`src/rtl/gpu_pipe_pkg.sv`:
```
// rtl/gpu_pipe_pkg.sv - shared state type and default strides for the triangle pipeline sequencer
package gpu_pipe_pkg;

  typedef enum logic {
    IDLE = 1'b0,
    RUN  = 1'b1
  } pipe_state_t;

  localparam int DEFAULT_VERTEX_STRIDE = 18;
  localparam int DEFAULT_COLOR_STRIDE  = 2;

endpackage

```
`src/rtl/pipe_sequencer_if.sv`:
```
// rtl/pipe_sequencer_if.sv - frame-controller and stage control signals of pipe_sequencer
interface pipe_sequencer_if #(
  parameter int ADDR_WIDTH  = 32,
  parameter int COUNT_WIDTH = 32,
  parameter int STAGES      = 3
);

  logic [ADDR_WIDTH-1:0]  base_addr_vertex;
  logic [ADDR_WIDTH-1:0]  base_addr_color;
  logic [COUNT_WIDTH-1:0] triangles_count;
  logic                   frame_start;
  logic                   abort;
  logic                   frame_busy;
  logic                   frame_end;
  logic [STAGES-1:0]      stage_start;
  logic [STAGES-1:0]      stage_done;
  logic [STAGES-1:0]      stage_valid;
  logic [ADDR_WIDTH-1:0]  addr_vertex;
  logic [ADDR_WIDTH-1:0]  addr_color;
  logic [COUNT_WIDTH-1:0] stall_cycles;

  modport master (
    input  base_addr_vertex, base_addr_color, triangles_count, frame_start, abort, stage_done,
    output frame_busy, frame_end, stage_start, stage_valid, addr_vertex, addr_color, stall_cycles
  );

  modport slave (
    output base_addr_vertex, base_addr_color, triangles_count, frame_start, abort, stage_done,
    input  frame_busy, frame_end, stage_start, stage_valid, addr_vertex, addr_color, stall_cycles
  );

endinterface

```
`src/rtl/pipe_sequencer_stage_tracker.sv`:
```
// rtl/pipe_sequencer_stage_tracker.sv - per-stage occupancy and completion tracking
module stage_tracker (
  input  logic clk,
  input  logic reset_n,
  input  logic clear,
  input  logic advance,
  input  logic valid_in,
  input  logic stage_done,
  output logic stage_valid,
  output logic ready
);

  logic done_seen;

  always_ff @(posedge clk or negedge reset_n) begin
    if (!reset_n) begin
      stage_valid <= 1'b0;
      done_seen   <= 1'b0;
    end else if (clear) begin
      stage_valid <= 1'b0;
      done_seen   <= 1'b0;
    end else if (advance) begin
      stage_valid <= valid_in;
      done_seen   <= 1'b0;
    end else if (stage_valid && stage_done) begin
      done_seen <= 1'b1;
    end
  end

  // A done arriving in the advance cycle itself already counts.
  assign ready = !stage_valid || done_seen || stage_done;

endmodule

```
`src/rtl/pipe_sequencer.sv`:
```
// rtl/pipe_sequencer.sv - lock-step triangle pipeline sequencer; PIPE_STATS_EN adds the stall counter
module pipe_sequencer
  import gpu_pipe_pkg::*;
#(
  parameter int ADDR_WIDTH    = 32,
  parameter int COUNT_WIDTH   = 32,
  parameter int STAGES        = 3,
  parameter int VERTEX_STRIDE = DEFAULT_VERTEX_STRIDE,
  parameter int COLOR_STRIDE  = DEFAULT_COLOR_STRIDE
) (
  input logic              clk,
  input logic              reset_n,
  pipe_sequencer_if.master bus
);

  pipe_state_t            state;
  pipe_state_t            state_next;
  logic [COUNT_WIDTH-1:0] count_q;
  logic [COUNT_WIDTH-1:0] issued;
  logic [ADDR_WIDTH-1:0]  addr_vertex_q;
  logic [ADDR_WIDTH-1:0]  addr_color_q;
  logic                   frame_end_q;
  logic [STAGES-1:0]      valid_q;
  logic [STAGES-1:0]      valid_next;
  logic [STAGES-1:0]      ready;
  logic                   run;
  logic                   accept;
  logic                   advance;
  logic                   issue;
  logic                   drain_done;

  assign run        = (state == RUN);
  assign accept     = !run && bus.frame_start && !bus.abort;
  assign advance    = run && !bus.abort && (&ready);
  assign issue      = advance && (issued < count_q);
  assign drain_done = advance && (valid_next == '0) && (issued == count_q);

  genvar g;
  for (g = 0; g < STAGES; g++) begin : g_stage
    if (g == 0) begin : g_head
      assign valid_next[g] = issue;
    end else begin : g_body
      assign valid_next[g] = valid_q[g-1];
    end

    stage_tracker u_tracker (
      .clk         (clk),
      .reset_n     (reset_n),
      .clear       (bus.abort),
      .advance     (advance),
      .valid_in    (valid_next[g]),
      .stage_done  (bus.stage_done[g]),
      .stage_valid (valid_q[g]),
      .ready       (ready[g])
    );
  end

  always_ff @(posedge clk or negedge reset_n) begin
    if (!reset_n) begin
      state <= IDLE;
    end else begin
      state <= state_next;
    end
  end

  always_comb begin
    state_next = state;
    case (state)
      IDLE:    if (accept) state_next = RUN;
      RUN:     if (bus.abort || drain_done) state_next = IDLE;
      default: state_next = IDLE;
    endcase
  end

  always_ff @(posedge clk or negedge reset_n) begin
    if (!reset_n) begin
      count_q       <= '0;
      issued        <= '0;
      addr_vertex_q <= '0;
      addr_color_q  <= '0;
      frame_end_q   <= 1'b0;
    end else begin
      frame_end_q <= drain_done;
      if (accept) begin
        count_q       <= bus.triangles_count;
        issued        <= '0;
        addr_vertex_q <= bus.base_addr_vertex;
        addr_color_q  <= bus.base_addr_color;
      end else if (bus.abort) begin
        issued <= '0;
      end else if (issue) begin
        // The current address was presented with this issue; step to the next triangle.
        issued        <= issued + COUNT_WIDTH'(1);
        addr_vertex_q <= addr_vertex_q + ADDR_WIDTH'(VERTEX_STRIDE);
        addr_color_q  <= addr_color_q + ADDR_WIDTH'(COLOR_STRIDE);
      end
    end
  end

`ifdef PIPE_STATS_EN
  logic [COUNT_WIDTH-1:0] stall_q;

  always_ff @(posedge clk or negedge reset_n) begin
    if (!reset_n) begin
      stall_q <= '0;
    end else if (accept) begin
      stall_q <= '0;
    end else if (run && !advance && (stall_q != '1)) begin
      stall_q <= stall_q + COUNT_WIDTH'(1);
    end
  end

  assign bus.stall_cycles = stall_q;
`else
  assign bus.stall_cycles = '0;
`endif

  assign bus.frame_busy  = run;
  assign bus.frame_end   = frame_end_q;
  assign bus.stage_start = advance ? valid_next : '0;
  assign bus.stage_valid = valid_q;
  assign bus.addr_vertex = addr_vertex_q;
  assign bus.addr_color  = addr_color_q;

endmodule

```
`src/flat_wrapper.sv`:
```
// flat-port wrapper written by rule: the top's interface ports become plain ports
module pipe_sequencer_flat import gpu_pipe_pkg::*;
#(
  parameter int ADDR_WIDTH    = 32,
  parameter int COUNT_WIDTH   = 32,
  parameter int STAGES        = 3,
  parameter int VERTEX_STRIDE = DEFAULT_VERTEX_STRIDE,
  parameter int COLOR_STRIDE  = DEFAULT_COLOR_STRIDE
)
  (clk, reset_n, bus_base_addr_vertex, bus_base_addr_color, bus_triangles_count, bus_frame_start, bus_abort, bus_stage_done, bus_frame_busy, bus_frame_end, bus_stage_start, bus_stage_valid, bus_addr_vertex, bus_addr_color, bus_stall_cycles);
  pipe_sequencer_if #(.ADDR_WIDTH(ADDR_WIDTH), .COUNT_WIDTH(COUNT_WIDTH), .STAGES(STAGES)) bus_i ();
  input logic clk;
  input logic reset_n;
  input wire logic [$bits(bus_i.base_addr_vertex)-1:0] bus_base_addr_vertex;
  input wire logic [$bits(bus_i.base_addr_color)-1:0] bus_base_addr_color;
  input wire logic [$bits(bus_i.triangles_count)-1:0] bus_triangles_count;
  input wire logic [$bits(bus_i.frame_start)-1:0] bus_frame_start;
  input wire logic [$bits(bus_i.abort)-1:0] bus_abort;
  input wire logic [$bits(bus_i.stage_done)-1:0] bus_stage_done;
  output wire logic [$bits(bus_i.frame_busy)-1:0] bus_frame_busy;
  output wire logic [$bits(bus_i.frame_end)-1:0] bus_frame_end;
  output wire logic [$bits(bus_i.stage_start)-1:0] bus_stage_start;
  output wire logic [$bits(bus_i.stage_valid)-1:0] bus_stage_valid;
  output wire logic [$bits(bus_i.addr_vertex)-1:0] bus_addr_vertex;
  output wire logic [$bits(bus_i.addr_color)-1:0] bus_addr_color;
  output wire logic [$bits(bus_i.stall_cycles)-1:0] bus_stall_cycles;
  assign bus_i.base_addr_vertex = bus_base_addr_vertex;
  assign bus_i.base_addr_color = bus_base_addr_color;
  assign bus_i.triangles_count = bus_triangles_count;
  assign bus_i.frame_start = bus_frame_start;
  assign bus_i.abort = bus_abort;
  assign bus_i.stage_done = bus_stage_done;
  assign bus_frame_busy = bus_i.frame_busy;
  assign bus_frame_end = bus_i.frame_end;
  assign bus_stage_start = bus_i.stage_start;
  assign bus_stage_valid = bus_i.stage_valid;
  assign bus_addr_vertex = bus_i.addr_vertex;
  assign bus_addr_color = bus_i.addr_color;
  assign bus_stall_cycles = bus_i.stall_cycles;
  pipe_sequencer #(.ADDR_WIDTH(ADDR_WIDTH), .COUNT_WIDTH(COUNT_WIDTH), .STAGES(STAGES), .VERTEX_STRIDE(VERTEX_STRIDE), .COLOR_STRIDE(COLOR_STRIDE)) u_core (.clk(clk), .reset_n(reset_n), .bus(bus_i));
endmodule
```
`config.mk`:
```
export PLATFORM = ihp-sg13g2
export DESIGN_NAME = pipe_sequencer_flat
export DESIGN_NICKNAME = d
export VERILOG_FILES = /design/src/rtl/gpu_pipe_pkg.sv /design/src/rtl/pipe_sequencer_if.sv /design/src/rtl/pipe_sequencer_stage_tracker.sv /design/src/rtl/pipe_sequencer.sv /design/src/flat_wrapper.sv
export SDC_FILE = /design/constraint.sdc
export NUM_CORES = 1
export LEC_CHECK = 0
export BUFFER_PORTS_ARGS = -buffer_cell sg13g2_buf_2
export CORE_ASPECT_RATIO = 0.8
export CORE_MARGIN = 18
export CORE_UTILIZATION = 40
export DETAILED_ROUTE_END_ITERATION = 12
export PLACE_DENSITY = 0.63
export SYNTH_ARGS = -nofsm -noshare
export SYNTH_HDL_FRONTEND = slang
export SYNTH_SLANG_ARGS = --single-unit
```
`constraint.sdc`:
```
create_clock -name clk -period 3.1 [get_ports clk]
set_input_delay 0.31 -clock clk [delete_from_list [all_inputs] [get_ports clk]]
set_output_delay 0.31 -clock clk [all_outputs]
set_load 0.005 [all_outputs]
```
# After elaboration in Yosys (flattened, before gate mapping)
# Cells that the tools add are included.
# W data, S select, Z words.
[op_classes]
n_addsub = 3
order_cmp = 1
n_eq_ne = 2
muxes = 28
bitwise_logic = 1
n_reduce_logical = 31
[op_table]
columns = ["cell", "count"]
rows = [
  ["$mux W32", 9],
  ["$add A32 B1 Y32 const B", 1],
  ["$add A32 B2 Y32 const B", 1],
  ["$add A32 B5 Y32 const B", 1],
  ["$eq A32 B32 Y1", 1],
  ["$lt A32 B32 Y1", 1],
  ["$mux W1", 17],
  ["$reduce_bool A3 Y1", 4],
  ["$logic_and A1 B1 Y1", 10],
  ["$logic_or A1 B1 Y1", 7],
  ["$logic_not A1 Y1", 5],
  ["$reduce_bool A2 Y1", 2],
  ["$logic_not A3 Y1", 1],
  ["$mux W3", 1],
  ["$reduce_and A3 Y1", 1],
  ["$ne A2 B1 Y1 const B", 1],
  ["$pmux W1 S2", 1],
  ["$reduce_and A2 Y1", 1],
  ["$not A1 Y1", 1],
]
[totals]
reg_bits = 136
input_bits = 103
wordCells = 78

# Logic depth before layout (Yosys ltp)
# Gate-level depths: netlist (run 1).
[depth]
depth_word = 12
ltp_mapped = 12
mapped_depth_nobuf = 8

# Modules after synthesis
# A second synthesis (run 1) with hierarchy kept.
[unflattened]
hier_cells = 964
hier_area_um2 = 15202.5
[by_module_without_submodules]
columns = ["mod", "n_inst", "cells_each", "area_each_um2"]
rows = [
  ["pipe_sequencer", 1, 937, 14701.7],
  ["stage_tracker", 3, 9, 166.9],
]

# Worst setup path before layout (run 1)
# Ideal clock, no wire load.
[synth_timing]
path_type = "flip-flop to output port"
startpoint = "reg u_core.issued[11]"
endpoint = "out bus_stage_start[0]"
arrival_ns = 1.376
path_slack_ns = 1.414
stages_incl_launch_ff = 11
path_cell_list = "dfrbpq_1 xor2_1 nor4_2 and4_1 nand4_1 or3_1 a221oi_1 buf_2 buf_8 nor2_2 buf_8"
[synth_via]
elab_chain_len = 3
[synth_lines]
columns = ["item", "line", "rtl"]
rows = [
  ["from (decl)", "pipe_sequencer.sv:19", "logic [COUNT_WIDTH-1:0] issued;"],
  ["from (signal assigned)", "pipe_sequencer.sv:93", "issued <= issued + COUNT_WIDTH'(1);"],
  ["$lt A32 B32 Y1", "pipe_sequencer.sv:35", "assign issue = advance && (issued < count_q);"],
  ["$logic_and A1 B1 Y1", "pipe_sequencer.sv:35", ""],
  ["$mux W3", "pipe_sequencer.sv:120", "assign bus.stage_start = advance ? valid_next : '0;"],
  ["to (decl)", "flat_wrapper.sv:22", "output wire logic [$bits(bus_i.stage_start)-1:0] bus_stage_start;"],
]
# No other way between the ends.

# Final worst setup path (run 1)
# Same ends and word-level chain as after synthesis.

==> results of run 1 <==
sequential cells by signal, summed over array words and instances (netlist names):
register and cells:
u_core.g_stage.u_tracker.stage_valid 3, u_core.bus.frame_busy 1, u_core.g_stage.u_tracker.done_seen 3, u_core.bus.addr_vertex 32
u_core.bus.frame_end 1, u_core.count_q 32, u_core.issued 32, u_core.bus.addr_color 32
kinds of logic after synthesis:
| family | synth area share |
|---|---|
| AOI/OAI and AO/OA | 0.09500 |
| xor gates and xnor gates | 0.008165 |
| buffers and inverters | 0.09334 |
| DFF | 0.4164 |
| muxes | 0.06805 |
| other | 0.0004536 |
| and+or+nand+nor | 0.3186 |
routing by layer:
metal    GRT usage  wire length [microns]  up-vias
Metal1           -                      -     4275
Metal2      0.2088                  19270     3731
Metal3      0.1528                  18000      163
Metal4  0.00007967                    899        2
Metal5           0                      4        -
per-stage QoR:
| step | setup WS, ps | area, sq um |
|---|---|---|
| after floorplan | 1414 | 16220 |
| after global placement | 730.7 | 17430 |
| after detailed placement | 688.7 | 17430 |
| after CTS | 571.3 | 18980 |
| after global routing | 447.5 | 18980 |
| final | 623.8 | 18980 |
power breakdown:
group          switching, mW  total (mW)  internal [mW]
Sequential             0.199        2.91           2.71
Combinational          0.458       0.903          0.444
Clock                  0.661        2.20           1.54
cell usage in the layout, fill, tap and decap left out:
master    Yosys  layout
nor3_2        6       6
xnor2_1       4       4
or3_1         8       8
buf_16        0      16
inv_1        56      64
or4_1        21      21
buf_8        13      33
nor4_1       17      17
a22oi_1      15      15
mux2_1       60      60
inv_8         1       1
nor2_2        2       2
nor4_2        3       3
a21o_1        7       7
nand3_1      75      75
nand2_1      49      49
or2_1         3       3
a21oi_2       2       2
buf_2        20     175
o21ai_1      70      70
and3_2        1       1
and2_1       59      59
nand2b_1     40      40
dfrbpq_1    136     136
a221oi_1     26      26
a21oi_1      25      25
nand4_1      44      44
tielo         1      32
nand2_2       3       3
nor2b_1      25      25
nor3_1       36      36
nand3b_1      7       7
and3_1       15      15
xor2_1        5       5
buf_1        76     109
nor2_1       98      98
and4_1       20      20
cells in the mapped netlist:
master    instances  share of area
nor2_1           98          0.044
buf_1            76          0.034
inv_1            56          0.019
nand2_2           3         0.0020
a21o_1            7         0.0056
a22oi_1          15          0.010
and3_1           15          0.012
nand2b_1         40          0.023
or2_1             3         0.0017
a21oi_1          25          0.014
xnor2_1           4         0.0036
nand3_1          75          0.043
xor2_1            5         0.0045
nor2b_1          25          0.014
or4_1            21          0.019
buf_8            13          0.019
nand4_1          44          0.030
nor3_2            6         0.0061
a21oi_2           2         0.0018
nor3_1           36          0.020
o21ai_1          70          0.040
inv_8             1         0.0011
nand3b_1          7         0.0056
or3_1             8         0.0064
and2_1           59          0.033
buf_4             9         0.0082
and4_1           20          0.018
nor4_2            3         0.0041
nor4_1           17          0.012
nor2_2            2         0.0014
and3_2            1        0.00079
mux2_1           60          0.068
a221oi_1         26          0.024
dfrbpq_1        136           0.42
nand2_1          49          0.022
buf_2            20          0.011
tielo             1        0.00045
cell type report:
class | instances | area [sq um]
flip-flops and latches | 136 | 6662
clock inverters | 8 | 43.55
clock buffers | 49 | 1504
multi-input cells | 746 | 7836
fillers | 2392 | 20670
repair buffers | 284 | 2379
tie cells | 32 | 232.2
inverters | 57 | 323.0
worst max-delay path, stage by stage (launching register included):
cell and delay, ps:
dfrbpq_1 210, xor2_1 130, nor4_2 140, and4_1 200, nand4_1 150, or3_1 190
a221oi_1 450, nor2_2 200, buf_2 120
path summary, 6_finish.rpt:
| kind | endpoint | cells after the start | slack, ps | startpoint |
|---|---|---|---|---|
| hold reg to reg | u_core.g_stage[0].u_tracker.done_seen | 2 | 290 | u_core.g_stage[0].u_tracker.done_seen |
| min in group asynchronous | u_core.bus.addr_color[26] | 2 | 340 | reset_n |
| hold / removal | u_core.count_q[23] | 3 | 110 | bus_triangles_count[23] |
| max in group asynchronous | u_core.count_q[22] | 4 | 2120 | reset_n |
| setup / recovery | bus_stage_start[0] | 8 | 620 | u_core.issued[11] |
| setup reg to reg | u_core.bus.addr_color[15] | 11 | 730 | u_core.issued[11] |
==> results.sh, run 1 <==
export IMPL_status="finished with violations"
export IMPL_violations="fanout limit"
export IMPL_nWellTaps=0
export IMPL_vias=8171
export IMPL_syn_area_sq_um=16000
export IMPL_worstSkewPairLatency_ps=370
export IMPL_critical_path_class="reg2out"
export IMPL_drc=0
export IMPL_max_slew_margin=0.7968
export IMPL_fin_nets=1409
export IMPL_core_area_sq_um=39650
export IMPL_ctsLongestPathBuffers=3
export IMPL_grt_max_degree=17
export IMPL_ys_types=37
export IMPL_dr_pass1_iters=5
export IMPL_grt_ovfl_total=0
export IMPL_ys_ff_latch=136
export IMPL_diodes=0
export IMPL_rsz0062_at_grt="false"
export IMPL_power_density_nw_per_um2=316.4
export IMPL_fin_crit_sh=0.7988
export IMPL_cp_arrival_ps=2170
export IMPL_leakage_nw=1390
export IMPL_layout_drive_gt1_share=0.1845
export IMPL_postRouteAntennaNets=0
export IMPL_grt_first_pass_wirelength_mm=58.11
export IMPL_period_minus_slack_ps=2476
export IMPL_initial_core_util=0.4035
export IMPL_cts_made_buffers=49
export IMPL_wl_per_cell_microns=29.09
export IMPL_skew_ps=9.920
export IMPL_die_h_microns=214.9
export IMPL_max_freq_mhz=403.8
export IMPL_cts_root_buffer="buf_8"
export IMPL_track_usage=0.08880
export IMPL_die_x_microns=259.6
export IMPL_post_route_util=0.4787
export IMPL_dp_cells=1255
export IMPL_hold_class="in2reg"
export IMPL_pin_count=207
export IMPL_wl_mm=38.17
export IMPL_ctsResizeCount=0
export IMPL_irDropWorstVdd_mv=3.465
export IMPL_cts_htree_levels=5
export IMPL_grt_pass1_vias=8498
export IMPL_critPathRequiredTime_ps=2790
export IMPL_cts_setup_buffers=0
export IMPL_cts_clk_slew_worst_paths_ps=30
export IMPL_viasPerCell=6.228
export IMPL_start_kind="register"
export IMPL_cts_tree="done"
export IMPL_drv_cap=0
export IMPL_path_max_fanout=6
export IMPL_yosysSeqAreaShare=0.4164
export IMPL_cts_hold_buf=0
export IMPL_row_count=47
export IMPL_fin_cells=1312
export IMPL_syn_inst=1058
export IMPL_tightest_slew_ps=509.6
export IMPL_dr_first_iter_drc_count=332
export IMPL_area_growth_pct=18.63
export IMPL_place_congestion=0.5543
export IMPL_maxSlewViolCount=0
export IMPL_dieArea_sq_um=55780
export IMPL_endpoint_kind="output pin"
export IMPL_setup_violations=0
export IMPL_cts_sinks=136
export IMPL_fin_setup_tns_ps=0
export IMPL_yosysWarningCount=1
export IMPL_antenna_found_initial=0
export IMPL_fin_hold_ws_ps=105.3
export IMPL_dpl_hpwl_mm=30.07
export IMPL_drv_fanout=1
export IMPL_finalHoldViolations=0
export IMPL_postSynthAreaPerCell_sq_um=15.12
export IMPL_p_total_mw=6.006
export IMPL_port_buffers=174
(Power assumes the default switching activity.)
==> run 2: changes to the inputs <==
- PLACE_DENSITY: 0.63 -> 0.65
- clock period: 3.1 -> 2.11 ns (I/O delays scaled with it)
==> run 2 against run 1 <==
  * Worst hold slack worse by 75 ps
  * Combinational power grew 56%
  * First-iteration DRC count increased by 27%
  * The run ends with fanout limit, setup timing unresolved
  * Global-route usage increased by 0.56 points
==> results.sh, run 2 (synthesis gave the netlist of run 1 again) <==
export IMPL_period_minus_slack_ps=2224
export IMPL_dr_first_iter_drc_count=420
export IMPL_grt_max_degree=17
export IMPL_endpoint_kind="output pin"
export IMPL_vias=8618
export IMPL_power_switching_mw=1.968
export IMPL_cts_htree_levels=5
export IMPL_clockPowerShare=0.363
export IMPL_die_x_microns=259.6
export IMPL_drc=0
export IMPL_leakage_nw=1361
export IMPL_cp_arrival_ps=2010
export IMPL_critical_path_class="reg2out"
export IMPL_antenna_found_initial=0
export IMPL_viasPerCell=6.213
export IMPL_path_max_fanout=2
export IMPL_max_freq_mhz=449.6
export IMPL_violations="fanout limit, setup timing"
export IMPL_layout_drive_gt1_share=0.2040
export IMPL_row_count=47
export IMPL_rsz0062_at_grt="true"
export IMPL_irDropWorstVdd_mv=6.491
export IMPL_fin_crit_sh=1.054
export IMPL_pwr_share_seq=0.479
export IMPL_area_growth_pct=24.37
export IMPL_die_h_microns=214.9
export IMPL_setup_violations=28
export IMPL_combinationalPowerShare=0.158
export IMPL_fin_setup_tns_ps=-1428
export IMPL_internal_power_mw=6.919
export IMPL_nWellTaps=0
export IMPL_track_usage=0.09443
export IMPL_cts_clk_slew_worst_paths_ps=20
export IMPL_port_buffers=174
export IMPL_skew_ps=7.374
export IMPL_fin_nets=1484
export IMPL_grt_pass1_vias=8950
export IMPL_swShare=0.2215
export IMPL_dieArea_sq_um=55780
export IMPL_final_setup_worst_slack_ps=-114.2
export IMPL_worstSkewPairLatency_ps=370
export IMPL_wl_per_cell_microns=29.15
export IMPL_diodes=0
export IMPL_finalHoldViolations=0
export IMPL_dr_pass1_iters=5
export IMPL_tightest_slew_ps=375.3
export IMPL_maxSlewViolCount=0
export IMPL_status="finished with violations"
export IMPL_fin_area_sq_um=19900
export IMPL_layout_commonest_cell="buf_2"
export IMPL_power_density_nw_per_um2=446.7
export IMPL_hold_class="in2reg"
export IMPL_fill_cells=2306
export IMPL_wl_mm=40.43
export IMPL_ctsLongestPathBuffers=3
export IMPL_drv_cap=0
export IMPL_initial_core_util=0.4035
export IMPL_drv_fanout=1
export IMPL_place_ws_ps=13.79
export IMPL_grt_first_pass_wirelength_mm=61.95
export IMPL_grt_ovfl_total=0
export IMPL_max_slew_margin=0.8503
export IMPL_critPathRequiredTime_ps=1900
export IMPL_cts_tree="done"
export IMPL_final_cell_mix="188 x buf_2, 146 x buf_1, 130 x dfrbpq_1"
export IMPL_postRouteAntennaNets=0
export IMPL_place_congestion=0.5500
export IMPL_fin_cells=1387
export IMPL_dpl_hpwl_mm=31.10
export IMPL_start_kind="register"
export IMPL_cts_made_buffers=49
export IMPL_pin_count=207
export IMPL_cts_sinks=136
export IMPL_dp_cells=1297
export IMPL_placed_area_sq_um=17860
export IMPL_cts_root_buffer="buf_8"
export IMPL_core_area_sq_um=39650
## run 2: changes by cell type in the layout (fill, tap and decap cells not counted), sizes merged
cell	change
dlygate4sd3	+5
buf	+70
## run 2: critical path: stages (launching register included)
cell	delay [ps]
dfrbpq_2	190
xor2_1	110
nor4_2	140
and4_1	190
nand4_1	170
buf_1	120
or3_1	150
a221oi_1	190
buf_2	160
nor2_2	70
buf_8	90
buf_8	70
## run 2: per-layer routing
layer   track usage  wire length, microns  vias to the layer above
Metal5            0                    72                        -
Metal4    0.0003983                  1200                        6
Metal3       0.1603                 18930                      241
Metal2       0.2246                 20220                     3938
Metal1            -                     -                     4433
## run 2: power groups by stage
stage          combinational (mW)  clock [mW]  sequential (mW)
2_1_floorplan               0.835           0             4.20
3_3_place_gp                 1.35           0             4.27
3_5_place_dp                 1.38           0             4.28
4_1_cts                      1.41        3.24             4.26
5_1_grt                      1.56        3.38             4.30
6_report                     1.41        3.22             4.26
## run 2: path summary, 6_finish.rpt
kind / cells past startpoint / startpoint / to / slack (ps)
min reg2reg: 2 / u_core.g_stage[0].u_tracker.done_seen / u_core.g_stage[0].u_tracker.done_seen / 290
max reg2reg: 15 / u_core.issued[11] / u_core.bus.addr_color[4] / -90
max in group asynchronous: 4 / reset_n / u_core.issued[27] / 1370
min in group asynchronous: 1 / reset_n / u_core.bus.addr_color[10] / 90
max: 11 / u_core.issued[11] / bus_stage_start[0] / -110
min: 3 / bus_base_addr_vertex[16] / u_core.bus.addr_vertex[16] / 30
## run 2: area by class of cell
type	count	area (sq um)	share of cell area
multi-input cells	746	7851	0.3945
flip-flops and latches	136	6673	0.3354
repair buffers	359	3271	0.1644
clock buffers	49	1504	0.07559
inverters	57	323.0	0.01623
tie cells	32	232.2	0.01167
clock inverters	8	43.55	0.002188
## run 2: what timing repair did
item	CTS	global route
pin swaps	8	5
hold endpoints to repair	3	2
hold buffers	3	2
setup endpoints to repair	5	74
gates resized for setup	10	25
setup buffers	39	7
## run 2: stage by stage
| stage | total power, mW | utilization | hold WS (ps) |
|---|---|---|---|
| after floorplan | 5.037 | - | 262.4 |
| after global placement | 5.625 | 0.4503 | 275.1 |
| after detailed placement | 5.655 | 0.4503 | 280.1 |
| after CTS | 8.908 | 0.4993 | 0.2906 |
| after global routing | 9.244 | 0.5018 | 1.555 |
| final | 8.889 | 0.5018 | 30.14 |
==> run 3: changes to the inputs <==
- GPL_TIMING_DRIVEN: not set -> 0
- SYNTH_HIERARCHICAL: not set -> 1
==> run 3 against run 2 <==
  * The flow still finishes with violations (fanout limit, setup timing)
  * Register-to-register slack lost 110 ps
  * Sequential power grew 2%
  * Synthesized area is 5.0% lower
  * Sequential share of layout area down 1.5 points
  * Cell count up 0.29%
  * First-iteration DRC count increased by 31%
  * Power increased by 0.74%
  * Critical path type unchanged
  * Largest cell class unchanged
==> results.sh, run 3 <==
export IMPL_cts_clk_slew_worst_paths_ps=30
export IMPL_initial_core_util=0.4110
export IMPL_final_setup_worst_slack_ps=-237.2
export IMPL_layout_drive_gt1_share=0.2423
export IMPL_syn_inst=964
export IMPL_leakage_nw=1165
export IMPL_nWellTaps=0
export IMPL_die_x_microns=254.0
export IMPL_grt_first_pass_wirelength_mm=63.45
export IMPL_wl_per_cell_microns=30.78
export IMPL_cp_arrival_ps=2140
export IMPL_grt_max_degree=17
export IMPL_tightest_slew_ps=366.7
export IMPL_min_path_cells=3
export IMPL_cts_htree_levels=5
export IMPL_path_max_fanout=7
export IMPL_power_density_nw_per_um2=430.0
export IMPL_slowest_stage="dfrbpq_1"
export IMPL_place_ws_ps=-615.1
export IMPL_ys_ff_latch=136
export IMPL_worstRegToRegCells=21
export IMPL_ctsLongestPathBuffers=3
export IMPL_worstSkewPairLatency_ps=370
export IMPL_yosys_top_cells_area="dfrbpq_1 44%, xnor2_1 5.2%, nand2_1 5.0%"
export IMPL_critPathRequiredTime_ps=1900
export IMPL_max_slew_margin=0.8537
export IMPL_drc=0
export IMPL_ys_types=38
export IMPL_irDropWorstVdd_mv=12.04
export IMPL_diodes=0
export IMPL_violations="fanout limit, setup timing"
export IMPL_grt_pass1_vias=8648
export IMPL_die_h_microns=210.4
export IMPL_endpoint_kind="output pin"
export IMPL_setup_violations=57
export IMPL_vias=8362
export IMPL_cts_tree="done"
export IMPL_start_kind="register"
export IMPL_drv_fanout=1
export IMPL_hold_class="in2reg"
export IMPL_critical_path_class="reg2out"
export IMPL_yosysTopAreaCell="dfrbpq_1"
export IMPL_dr_first_iter_drc_count=549
export IMPL_viasPerCell=6.012
export IMPL_layout_commonest_cell="buf_2"
export IMPL_dr_pass1_iters=5
export IMPL_postSynthAreaPerCell_sq_um=15.77
export IMPL_drv_cap=0
export IMPL_syn_area_sq_um=15200
export IMPL_cts_root_buffer="buf_8"
export IMPL_grt_ovfl_total=0
export IMPL_maxSlewViolCount=0
export IMPL_ys_flop_type="dfrbpq_1"
export IMPL_dieArea_sq_um=53430
export IMPL_rsz0062_at_grt="true"
export IMPL_postRouteAntennaNets=0
export IMPL_area_growth_pct=36.99
export IMPL_row_count=45
export IMPL_fin_cells=1391
export IMPL_port_buffers=174
export IMPL_p_total_mw=8.954
export IMPL_core_area_sq_um=36990
export IMPL_dp_cells=1242
export IMPL_antenna_found_initial=0
export IMPL_place_congestion=0.5550
export IMPL_path_buf_inv=10
export IMPL_status="finished with violations"
export IMPL_fin_hold_ws_ps=24.46
export IMPL_synth_top_area_share=0.4382
export IMPL_final_cell_mix="205 x buf_2, 151 x buf_1, 132 x dfrbpq_1"
export IMPL_critical_path_top_delay_family="buffers and inverters"
export IMPL_period_minus_slack_ps=2347
export IMPL_cts_sinks=136
export IMPL_dpl_hpwl_mm=32.82
export IMPL_track_usage=0.1043
export IMPL_yosysSeqAreaShare=0.4382
export IMPL_post_route_util=0.5631
export IMPL_yosysWarningCount=7
export IMPL_cts_made_buffers=49
export IMPL_crit_path_max_incr_delay_ps=190
export IMPL_wl_mm=42.81
export IMPL_cp_depth=16
export IMPL_synth_most_common_cell="dfrbpq_1"
export IMPL_pin_count=207
export IMPL_skew_ps=8.601
export IMPL_fin_nets=1488
export IMPL_max_freq_mhz=426.0
export IMPL_path_cells="buf_8 > xnor2_1 > nand4_1 > buf_2 > nor4_2 > buf_1 > nand3b_1 > a221oi_1 > buf_2 > or3_1 > buf_8 > inv_8 > buf_16 > buf_16 > buf_16 > buf_8"
export IMPL_synthTopCellsByCount="136 x dfrbpq_1, 105 x nand2_1, 75 x o21ai_1"
export IMPL_fin_crit_sh=1.112
export IMPL_finalHoldViolations=0
[run 3: changes by cell type in the layout (fill, tap and decap cells not counted), moves of 37 or more]
cell,before,now
and2_1,59,22
dlygate4sd3_1,5,44
nand2_1,49,103
nor2_1,98,49
xnor2_1,4,54
[run 3: layer usage]
| metal | up-vias | routed length (microns) | GRT usage |
|---|---|---|---|
| Metal3 | 214 | 20240 | 0.1778 |
| Metal2 | 3884 | 21150 | 0.2432 |
| Metal5 | - | 0 | 0 |
| Metal1 | 4264 | - | - |
| Metal4 | 0 | 1419 | 0.003256 |
[run 3: report_power, final]
part           switching, mW  internal, mW
clock network          0.987          2.26
logic                  0.631         0.736
registers              0.309          4.03
[run 3: cell families after synthesis]
family,share of synthesized area
AND/OR/NAND/NOR,0.2799
buffers and inverters,0.09608
flip-flops,0.4382
AO/OA/AOI/OAI,0.08674
XOR/XNOR,0.05442
multiplexers,0.04416
other,0.0004774
[run 3: worst reg2reg max path, stage delays in order (launching register included)]
cell and delay, ps:
dfrbpq_1 190, buf_8 90, xnor2_1 90, nand4_1 170, buf_2 120, nor4_2 180, buf_1 120, nand3b_1 110
a221oi_1 110, buf_2 110, or3_1 90, buf_8 90, inv_8 30, buf_16 70, buf_1 100, buf_16 90
buf_16 70, buf_16 70, buf_16 70, buf_16 80, a21oi_1 70, nand2b_1 80
[run 3: area by class of cell]
cell class	instances	area (sq um)
tie	32	232.2
sequential	136	6670
multi-input combinational	676	7149
buffer	108	1250
clock inverter	8	43.55
fill	2055	16160
clock buffer	49	1504
timing repair buffer	342	3745
inverter	40	232.2
[run 3: path summary, 6_finish.rpt]
check / from / end / slack, ps
max reg2reg: u_core/issued[22] / u_core/issued[10] / -200
max: u_core/issued[22] / bus_stage_start[0] / -240
min reg2reg: u_core/g_stage[1].u_tracker/done_seen / u_core/g_stage[1].u_tracker/done_seen / 280
min: bus_base_addr_color[12] / u_core/bus.addr_color[12] / 20
max in group asynchronous: reset_n / u_core/issued[23] / 1030
min in group asynchronous: reset_n / u_core/count_q[9] / 210
[run 3: metrics by stage]
stage	instance area, sq um	setup TNS, ps
after floorplan	15430	0
after global placement	17010	-20250
after detailed placement	17540	-23020
after CTS	20220	-508.0
after global routing	20830	-14100
final	20830	-6218
[run 3: repair_timing]
action,CTS,global route
resized for setup,42,51
endpoints found under the hold margin,40,5
hold buffers,39,5
pin swaps,8,8
gates cloned,0,0
endpoints found under the setup margin,80,84
setup buffers,51,16
